[src/rtl/adder_pkg.sv]
// Shared definitions for the nibble-serial adder arbiter: nibble width,
// default operand width and FSM state encodings.
package adder_pkg;

    localparam int NIBBLE_W      = 4;
    localparam int DEFAULT_WIDTH = 16;

    typedef enum logic [1:0] {
        IDLE = 2'd0,
        ADD  = 2'd1,
        DONE = 2'd2
    } state_t;

endpackage

[src/rtl/adder4c.sv]
// 4-bit combinational adder with carry in and carry out; the single
// arithmetic resource shared by both requesters.
module adder4c (
    input  logic [3:0] a,
    input  logic [3:0] b,
    input  logic       cin,
    output logic [3:0] s,
    output logic       cout
);

    assign {cout, s} = 5'(a) + 5'(b) + 5'(cin);

endmodule

[src/rtl/adder_arbiter_seq.sv]
// Two-requester arbiter sharing one 4-bit adder; WIDTH-bit sums are built
// one nibble per cycle, LSB first. Define ADDER_SAT_EN to saturate on carry out.
module adder_arbiter_seq
    import adder_pkg::*;
#(
    parameter int WIDTH = DEFAULT_WIDTH
) (
    input  logic             clk,
    input  logic             rst_n,
    input  logic             req0_valid,
    input  logic [WIDTH-1:0] req0_a,
    input  logic [WIDTH-1:0] req0_b,
    output logic             req0_ready,
    input  logic             req1_valid,
    input  logic [WIDTH-1:0] req1_a,
    input  logic [WIDTH-1:0] req1_b,
    output logic             req1_ready,
    output logic             rsp_valid,
    input  logic             rsp_ready,
    output logic             rsp_id,
    output logic [WIDTH-1:0] rsp_sum,
    output logic             rsp_cout
);

    localparam int NIBBLES = WIDTH / NIBBLE_W;
    localparam int IDX_W   = (NIBBLES > 1) ? $clog2(NIBBLES) : 1;

    state_t             state, next_state;
    logic [WIDTH-1:0]   a_q, b_q, sum_q;
    logic [IDX_W-1:0]   idx;
    logic               carry;
    logic               id_q;
    logic               last_served;
    logic               grant;
    logic               rdy0, rdy1;
    logic [NIBBLE_W-1:0] nib_s;
    logic               nib_cout;

    adder4c u_adder4c (
        .a    (a_q[idx*NIBBLE_W +: NIBBLE_W]),
        .b    (b_q[idx*NIBBLE_W +: NIBBLE_W]),
        .cin  (carry),
        .s    (nib_s),
        .cout (nib_cout)
    );

    always_comb begin
        next_state = state;
        rdy0       = 1'b0;
        rdy1       = 1'b0;
        // On a tie the requester not served last wins.
        if (req0_valid && req1_valid) grant = ~last_served;
        else                          grant = req1_valid;
        case (state)
            IDLE: begin
                if (rst_n) begin
                    rdy0 = req0_valid && !grant;
                    rdy1 = req1_valid && grant;
                end
                if (rdy0 || rdy1) next_state = ADD;
            end
            ADD:  if (idx == IDX_W'(NIBBLES - 1)) next_state = DONE;
            DONE: if (rsp_ready) next_state = IDLE;
            default: next_state = IDLE;
        endcase
    end

    always_ff @(posedge clk) begin
        if (!rst_n) begin
            state       <= IDLE;
            a_q         <= '0;
            b_q         <= '0;
            sum_q       <= '0;
            idx         <= '0;
            carry       <= 1'b0;
            id_q        <= 1'b0;
            last_served <= 1'b1;
        end else begin
            state <= next_state;
            case (state)
                IDLE: begin
                    if (rdy0 || rdy1) begin
                        a_q         <= grant ? req1_a : req0_a;
                        b_q         <= grant ? req1_b : req0_b;
                        id_q        <= grant;
                        last_served <= grant;
                        idx         <= '0;
                        carry       <= 1'b0;
                    end
                end
                ADD: begin
                    sum_q[idx*NIBBLE_W +: NIBBLE_W] <= nib_s;
                    carry <= nib_cout;
                    if (idx == IDX_W'(NIBBLES - 1)) idx <= '0;
                    else                            idx <= idx + 1'b1;
                end
                default: ;
            endcase
        end
    end

    assign req0_ready = rdy0;
    assign req1_ready = rdy1;
    assign rsp_valid  = (state == DONE);
    assign rsp_id     = id_q;
    assign rsp_cout   = carry;
`ifdef ADDER_SAT_EN
    assign rsp_sum    = carry ? '1 : sum_q;
`else
    assign rsp_sum    = sum_q;
`endif

endmodule

[config.mk]
export PLATFORM = ihp-sg13g2
export DESIGN_NAME = adder_arbiter_seq
export DESIGN_NICKNAME = d
export VERILOG_FILES = /design/src/rtl/adder_pkg.sv /design/src/rtl/adder4c.sv /design/src/rtl/adder_arbiter_seq.sv
export SDC_FILE = /design/constraint.sdc
export NUM_CORES = 1
export LEC_CHECK = 0
export BUFFER_PORTS_ARGS = -buffer_cell sg13g2_buf_2
export CAP_MARGIN = 20
export CORE_AREA = 20 20 131 134
export CTS_BUF_LIST = sg13g2_buf_8
export DETAILED_ROUTE_END_ITERATION = 7
export DIE_AREA = 0 0 151 154
export PLACE_DENSITY = 0.77
export SLEW_MARGIN = 20
export SYNTH_ARGS = -nofsm -noshare
export SYNTH_HDL_FRONTEND = slang
export SYNTH_HIERARCHICAL = 1
export SYNTH_SLANG_ARGS = --single-unit
[constraint.sdc]
create_clock -name clk -period 1.3 [get_ports clk]
set_input_delay 0.26 -clock clk [delete_from_list [all_inputs] [get_ports clk]]
set_output_delay 0.26 -clock clk [all_outputs]
set_load 0.03 [all_outputs]
==> impl_metrics.ini, run 1 <==
[sta]
drv_fanout = 0
rsz0062_at_grt = true
finalWorstSetupSlack_ns = -0.0620
tns_ns = -0.352
clock_skew_ns = 0.00279
relSlewSlack_pct = 87.7
fin_crit_sh_pct = 105
slew_violations = 0
fmax_mhz = 734
hold_viol_final = 0
finalSetupViolCount = 9
tightest_slew_ns = 0.309
fin_crit_ns = 1.36

[placed_design]
dpl_cell_area_um2 = 7350
port_buffers = 89
gp_congestion = 0.563
dpl.hpwl_mm = 11.6
placed_cells = 525

[routing]
drt-total-wl_mm = 14.1
antenna_left = 0
vias_per_cell = 6.36
wl_metal2_mm = 7.43
highest-signal-layer = Metal5
dr.pass1.iters = 5
wl_metal4_um = 983
drc = 0
vias = 3446
wl_per_cell_um = 26.1
drt_iter0_drc = 260
metal3_length_mm = 5.70

[floorplanning]
initial_utilization_pct = 49.2
dieArea_um2 = 23300
core_area_um2 = 12100
die_w_um = 151
die_h_um = 154
fp-row-count = 29
io-pin-count = 90
taps = 0

[cells_and_area]
num-nets-final = 612
stdcell_area_um2 = 7650
antenna_cells = 0
area_growth_pct = 28.4
fin_cells = 542
utilization_pct = 63.2
drive_above_1_share_pct = 24.0

[clock_network]
clk_pin_slew_ns = 0.03
clock_path_buffers = 2
clk_latency_ns = 0.17
numCtsBuffers = 9
cts_sinks = 55
clockRootBuffer = buf_8
h-tree-depth = 3
cts_tree = done

[global_routing]
grt_use_total_pct = 8.33
grt_pass1_wl_mm = 22.0
antenna_found_initial = 0
grt_pass1_vias = 3396
overflow = 0
grt_max_degree = 9

[setup_path]
critPathArrivalTime_ns = 1.41
worstPathMaxFanout = 8
crit_required_ns = 1.34
cp_slowest_cell = mux4_1
cp_cell_sequence = buf_8, mux4_1, a22oi_1, inv_1, o21ai_1, xnor2_1, nand4_1, a21oi_1
path_delay_family = compound AO/OA/AOI/OAI gates
max_stage_delay_ns = 0.26
criticalPathCategory = reg2reg
endpoint_kind = flop
startpoint_type = flop
critPathBufInv = 2

[yosys]
ys_ff_latch = 55
ys_types = 27
synth_area_per_cell_um2 = 17.0
ys_seq_area_share_pct = 45.2
syn-instance-count = 351
synth.cell_area_um2 = 5950
ys_warn_count = 4

[run_status]
status = finished with violations
violations = negative setup slack

[power_and_ir_drop]
p_per_area_nw_per_um2 = 529
peakVddDrop_uv = 7970
finalPower_uw = 4040
leakage_uw = 0.320

[worst_hold_path]
min_path_type = in2reg

[run]
cap_violations = 0
[sequential cells by signal, indices dropped and copies added (netlist names)]
register and flops:
a_q 16, b_q 16, idx 2, last_served 1, rsp_cout 1, rsp_id 1
rsp_sum 16, state 2
[worst register-to-register path, stage delays in order, from the launching register on]
cell	delay, ns
dfrbpq_2	0.19
buf_8	0.09
mux4_1	0.26
a22oi_1	0.10
inv_1	0.05
o21ai_1	0.14
xnor2_1	0.19
nand4_1	0.13
a21oi_1	0.09
[cells in the mapped netlist]
cell type,instances,area share (%)
o21ai_1,23,3.5
nor3_1,2,0.30
nor2_1,5,0.61
a22oi_1,1,0.18
buf_2,17,2.6
buf_1,17,2.1
or2_1,5,0.76
nor3_2,1,0.27
nor2b_1,5,0.76
buf_16,1,0.76
tiehi,1,0.12
a21oi_1,49,7.5
mux4_1,8,5.1
buf_8,5,2.0
nand2b_1,6,0.91
inv_1,4,0.37
buf_4,2,0.49
xor2_1,2,0.49
nor2_2,4,0.73
nand4_1,4,0.73
nand3_1,13,2.0
dfrbpq_1,55,45
and2_1,4,0.61
a21oi_2,9,2.2
xnor2_1,6,1.5
nand2_1,6,0.73
nor4_1,96,18
[final timing paths]
kind                             start  depth (start not counted)  slack (ns)           to
worst max-delay path            idx[0]                          8       -0.06  rsp_sum[15]
worst min-delay path             rst_n                          2        0.26  last_served
worst max register to register  idx[0]                          8       -0.06  rsp_sum[15]
worst min register to register  b_q[4]                          2        0.30       b_q[4]
[final cells by class]
type                            instances  area, µm²
Fill cell                             636       4450
Multi-Input combinational cell        249       2770
Sequential cell                        55       2700
Timing Repair Buffer                  169       1540
Tie cell                               55        399
Clock buffer                            9        212
Inverter                                4       21.8
Clock inverter                          1       5.44
[stage by stage]
step | setup WS [ns] | hold WS [ns]
floorplan | 0.000929 | 0.272
global placement | -0.0397 | 0.285
detailed placement | -0.110 | 0.289
CTS | -0.0709 | 0.248
global route | -0.174 | 0.262
finish | -0.0620 | 0.258
[per-layer routing]
| metal | vias to the layer above | GRT usage (%) |
|---|---|---|
| Metal3 | 157 | 12.1 |
| Metal4 | 6 | 0.486 |
| Metal1 | 1738 | - |
| Metal2 | 1545 | 21.8 |
| Metal5 | - | 0 |
[repair_timing]
action                                  4_1_cts  5_1_grt
endpoints found under the setup margin       16       17
pin swaps                                     9       11
hold buffers                                  0        0
setup buffers                                 4        5
resized for setup                             3        3
[cell usage in the layout, fill, tap and decap left out, drive strengths merged, types with 6 or more instances in the layout]
cell type  synthesis  layout
nand2              6       6
nor4              96      96
tiehi              1      55
xnor2              6       6
nor2               9       9
a21oi             58      58
dfrbpq            55      55
o21ai             23      23
buf               42     178
mux4               8       8
nand3             13      13
nand2b             6       6
[report_power, final]
part	switching, µW	internal [µW]
clock	386	512
combinational	363	290
sequential	55.7	2440
total	804	3240
[kinds of logic (layout without fill, tap and decap cells)]
family	count (synthesis)	count (layout)	synth area share, %
and+or+nand+nor	151	151	26.0
AOI/OAI and AO/OA	82	82	13.3
DFF	55	55	45.2
buffers and inverters	46	183	8.26
xor gates and xnor gates	8	8	1.95
muxes	8	8	5.12
other	1	55	0.122
No activity file was read; power rests on OpenSTA's default activity.
==> inputs of run 2 (changes only) <==
Settings changed: SETUP_SLACK_MARGIN set to 0.5.
==> impl_metrics.ini, run 2 (synthesis results as in run 1) <==
[setup_path]
criticalPathCategory = reg2reg
r2r_end = rsp_sum[3]
endpoint_kind = flop
cp_slowest_cell = dfrbpq_2
critPathBufInv = 3
r2r_slack_ns = -0.20
startpoint_type = flop
path_delay_family = compound AO/OA/AOI/OAI gates
r2r_cells = 9
cp_cell_sequence = buf_4, mux4_1, a22oi_1, inv_1, o21ai_1, xnor2_1, buf_2, nand3_1, a21oi_2
r2r_start = idx[0]
crit_required_ns = 1.35
max_stage_delay_ns = 0.25
worstPathMaxFanout = 6
critPathArrivalTime_ns = 1.55

[worst_hold_path]
holdPathStages = 2
hold_end = last_served
min_path_type = in2reg
min_from = rst_n

[cells_and_area]
final_cell_mix = 106 x buf_2, 86 x nor4_2, 60 x buf_1
multi_input_area_um2 = 3760
utilization_pct = 81.9
antenna_cells = 0
drive_above_1_share_pct = 47.9
final_common_cell = buf_2
area_growth_pct = 66.5
num-nets-final = 656
stdcell_area_um2 = 9920
n_fill_cell = 414
seq_area_um2 = 2710

[sta]
hold_viol_final = 0
finalWorstSetupSlack_ns = -0.203
fin_crit_ns = 1.50
tightest_slew_ns = 0.391
drv_fanout = 0
tns_ns = -1.86
clock_skew_ns = 0.00770
slew_violations = 0
fin_crit_sh_pct = 116
fmax_mhz = 665
finalSetupViolCount = 17
relSlewSlack_pct = 84.4
rsz0062_at_grt = true
holdWs_ns = 0.252

[floorplanning]
io-pin-count = 90
initial_utilization_pct = 49.2
dieArea_um2 = 23300
fp-row-count = 29
die_w_um = 151
die_h_um = 154
taps = 0
core_area_um2 = 12100

[placed_design]
gp_congestion = 0.533
dpl_cell_area_um2 = 7900
place_ws_ns = -0.237
port_buffers = 89
dpl.hpwl_mm = 12.3

[routing]
antenna_left = 0
dr.pass1.iters = 5
drt-total-wl_mm = 19.9
drc = 0
vias_per_cell = 6.81
wl_per_cell_um = 33.8
vias = 4025
drt_iter0_drc = 326

[global_routing]
grt_max_degree = 9
metal3_usage_pct = 14.2
grt_pass1_wl_mm = 26.9
grt.metal2_usage_pct = 27.6
antenna_found_initial = 0
use_metal4_pct = 0.720
overflow = 0
busiest_layer = Metal2
grt_use_total_pct = 10.3
grt_pass1_vias = 3751

[clock_network]
clock_path_buffers = 2
cts-hold-fix-buffers = 0
cts_sinks = 55
clk_pin_slew_ns = 0.03
cts_tree = done
h-tree-depth = 3
numCtsBuffers = 9
clockRootBuffer = buf_8
clk_latency_ns = 0.18

[run_status]
violations = negative setup slack
status = finished with violations

[power_and_ir_drop]
peakVddDrop_uv = 7190
p_per_area_nw_per_um2 = 458
leakage_uw = 0.232

[run]
cap_violations = 0
[run 2: timing repair]
item,CTS,global route
pin swaps,48,28
resized for setup,112,52
gates cloned,0,0
setup endpoints to repair,59,62
setup buffers,27,12
[run 2: worst max-delay path by stage]
stage,from,to,depth (start not counted)
6_report,idx[0],rsp_sum[3],9
3_3_place_gp,idx[0],rsp_sum[15],8
4_1_cts,idx[0],rsp_sum[3],9
2_1_floorplan,idx[0],rsp_sum[15],8
5_1_grt,idx[0],rsp_sum[3],9
3_5_place_dp,idx[1],rsp_sum[3],8
[run 2: final cells by class]
| type | instances | share of cell area (%) |
|---|---|---|
| clock buffers | 9 | 2.14 |
| clock inverters | 6 | 0.329 |
| inverters | 4 | 0.238 |
| multi-input cells | 249 | 37.9 |
| flip-flops and latches | 55 | 27.3 |
| tie cells | 55 | 4.03 |
| repair buffers | 213 | 28.1 |
[run 2: report_power, final]
| group | switching [µW] | internal (µW) | total, µW |
|---|---|---|---|
| sequential | 69.9 | 2440 | 2510 |
| clock | 453 | 525 | 978 |
| combinational | 532 | 528 | 1060 |
| total | 1060 | 3490 | 4550 |
[run 2: layer usage]
metal,share of wire (%),wire [µm],up-vias
Metal5,0,0,-
Metal3,38,7490,243
Metal2,55,11000,1944
Metal4,7.2,1440,0
Metal1,-,-,1838
[run 2: through the flow]
step,power (µW),instances
floorplan,3000,405
CTS,4360,579
global placement,3170,537
detailed placement,3190,537
finish,4550,591
global route,4660,591
==> inputs of run 3 (changes only) <==
Settings changed: CORE_AREA 20 20 131 134 to 18 18 129 132, DIE_AREA 0 0 151 154 to 0 0 147 150.
==> impl_metrics.ini, run 3 (synthesis results as in run 1) <==
[routing]
drc = 0
dr.pass1.iters = 5
wl_per_cell_um = 34.7
antenna_left = 0
drt_iter0_drc = 393
vias_per_cell = 6.86
vias = 4036
drt-total-wl_mm = 20.4

[clock_network]
cts_tree = done
cts-hold-fix-buffers = 0
clk_latency_ns = 0.18
numCtsBuffers = 9
clk_pin_slew_ns = 0.03
clockRootBuffer = buf_8
h-tree-depth = 3
cts_sinks = 55
clock_path_buffers = 2

[worst_hold_path]
holdPathStages = 2
hold_end = last_served
min_from = rst_n
min_path_type = in2reg

[power_and_ir_drop]
peakVddDrop_uv = 5230
p_per_area_nw_per_um2 = 457
leakage_uw = 0.233
finalPower_uw = 4570

[cells_and_area]
antenna_cells = 0
num-nets-final = 652
drive_above_1_share_pct = 51.2
n_fill_cell = 384
final_cell_mix = 103 x buf_2, 88 x nor4_2, 62 x buf_1
final_common_cell = buf_2
area_growth_pct = 67.9
fin_cells = 588

[floorplanning]
die_h_um = 150
taps = 0
initial_utilization_pct = 49.2
fp-row-count = 29
io-pin-count = 90
core_area_um2 = 12100
dieArea_um2 = 22100
die_w_um = 147

[setup_path]
critPathArrivalTime_ns = 1.57
worstPathMaxFanout = 6
r2r_slack_ns = -0.22
r2r_cells = 8
r2r_end = rsp_sum[15]
startpoint_type = flop
crit_required_ns = 1.35
endpoint_kind = flop
criticalPathCategory = reg2reg
r2r_start = idx[0]

[global_routing]
overflow = 0
grt_use_total_pct = 10.5
grt_max_degree = 9
grt_pass1_wl_mm = 25.8
grt_pass1_vias = 3695
antenna_found_initial = 0

[placed_design]
port_buffers = 89
gp_congestion = 0.537
placed_cells = 532
dpl.hpwl_mm = 11.8

[run_status]
violations = negative setup slack
status = finished with violations

[run]
cap_violations = 0

[sta]
tightest_slew_ns = 0.270
slew_violations = 0
fin_crit_ns = 1.52
drv_fanout = 0
clock_skew_ns = 0.00587
relSlewSlack_pct = 89.2
hold_viol_final = 0
rsz0062_at_grt = true
finalSetupViolCount = 17
fin_crit_sh_pct = 117
finalWorstSetupSlack_ns = -0.218
fmax_mhz = 659
run 3: cell count changes in the layout (fill, tap and decap cells not counted), moves of 2 or more:
cell and change:
a21oi_1 -22, nor4_1 -2, buf_2 -3, buf_1 +2, buf_4 -2, nor4_2 +2
inv_1 +2, a21oi_2 +22
run 3: metal layers:
layer | vias up | GRT usage (%) | wire length (µm)
Metal5 | - | 0 | 0
Metal1 | 1823 | - | -
Metal4 | 0 | 0.903 | 2290
Metal3 | 302 | 13.3 | 7340
Metal2 | 1911 | 30.5 | 10800
run 3: worst max path at each step:
stage / from / end / slack [ns] / cells after the start
6_report: idx[0] / rsp_sum[15] / -0.22 / 8
5_1_grt: idx[0] / rsp_sum[15] / -0.30 / 9
4_1_cts: idx[0] / rsp_sum[11] / -0.06 / 8
3_5_place_dp: idx[0] / rsp_sum[15] / -0.11 / 8
3_3_place_gp: idx[0] / rsp_sum[15] / -0.03 / 8
2_1_floorplan: idx[0] / rsp_sum[15] / 0.04 / 8
run 3: cell type report:
type	instances	area, µm²	area share, %
multi-input cells	249	3900	39.0
repair buffers	209	2720	27.2
flip-flops and latches	55	2710	27.0
tie cells	55	399	3.99
clock buffers	9	212	2.12
clock inverters	7	38.1	0.381
inverters	4	21.8	0.218
run 3: what timing repair did:
item,4_1_cts,5_1_grt
setup endpoints to repair,59,59
setup buffers,31,9
pin swaps,29,25
gates resized for setup,101,63
run 3: critical path, stage by stage (launching register included):
cell and delay, ns:
dfrbpq_2 0.26, mux4_1 0.29, a22oi_1 0.12, inv_1 0.06, o21ai_1 0.16, xnor2_1 0.14, buf_1 0.10, nand4_1 0.14
a21oi_1 0.11
run 3: power by group:
group | internal, µW | total (µW) | switching (µW)
logic | 519 | 1060 | 540
registers | 2440 | 2510 | 76.9
clock network | 528 | 995 | 467
run 3: through the flow:
step / hold slack [ns] / cell area, µm² / TNS [ns] / utilization [%] / setup slack (ns)
4_1_cts: 0.233 / 9280 / -0.257 / 76.7 / -0.0580
3_5_place_dp: 0.293 / 8010 / -0.938 / 66.1 / -0.114
5_1_grt: 0.249 / 10000 / -2.74 / 82.6 / -0.296
3_3_place_gp: 0.290 / 8010 / -0.0555 / 66.1 / -0.0335
2_1_floorplan: 0.264 / 7150 / 0 / - / 0.0431
6_report: 0.260 / 10000 / -1.60 / 82.6 / -0.218
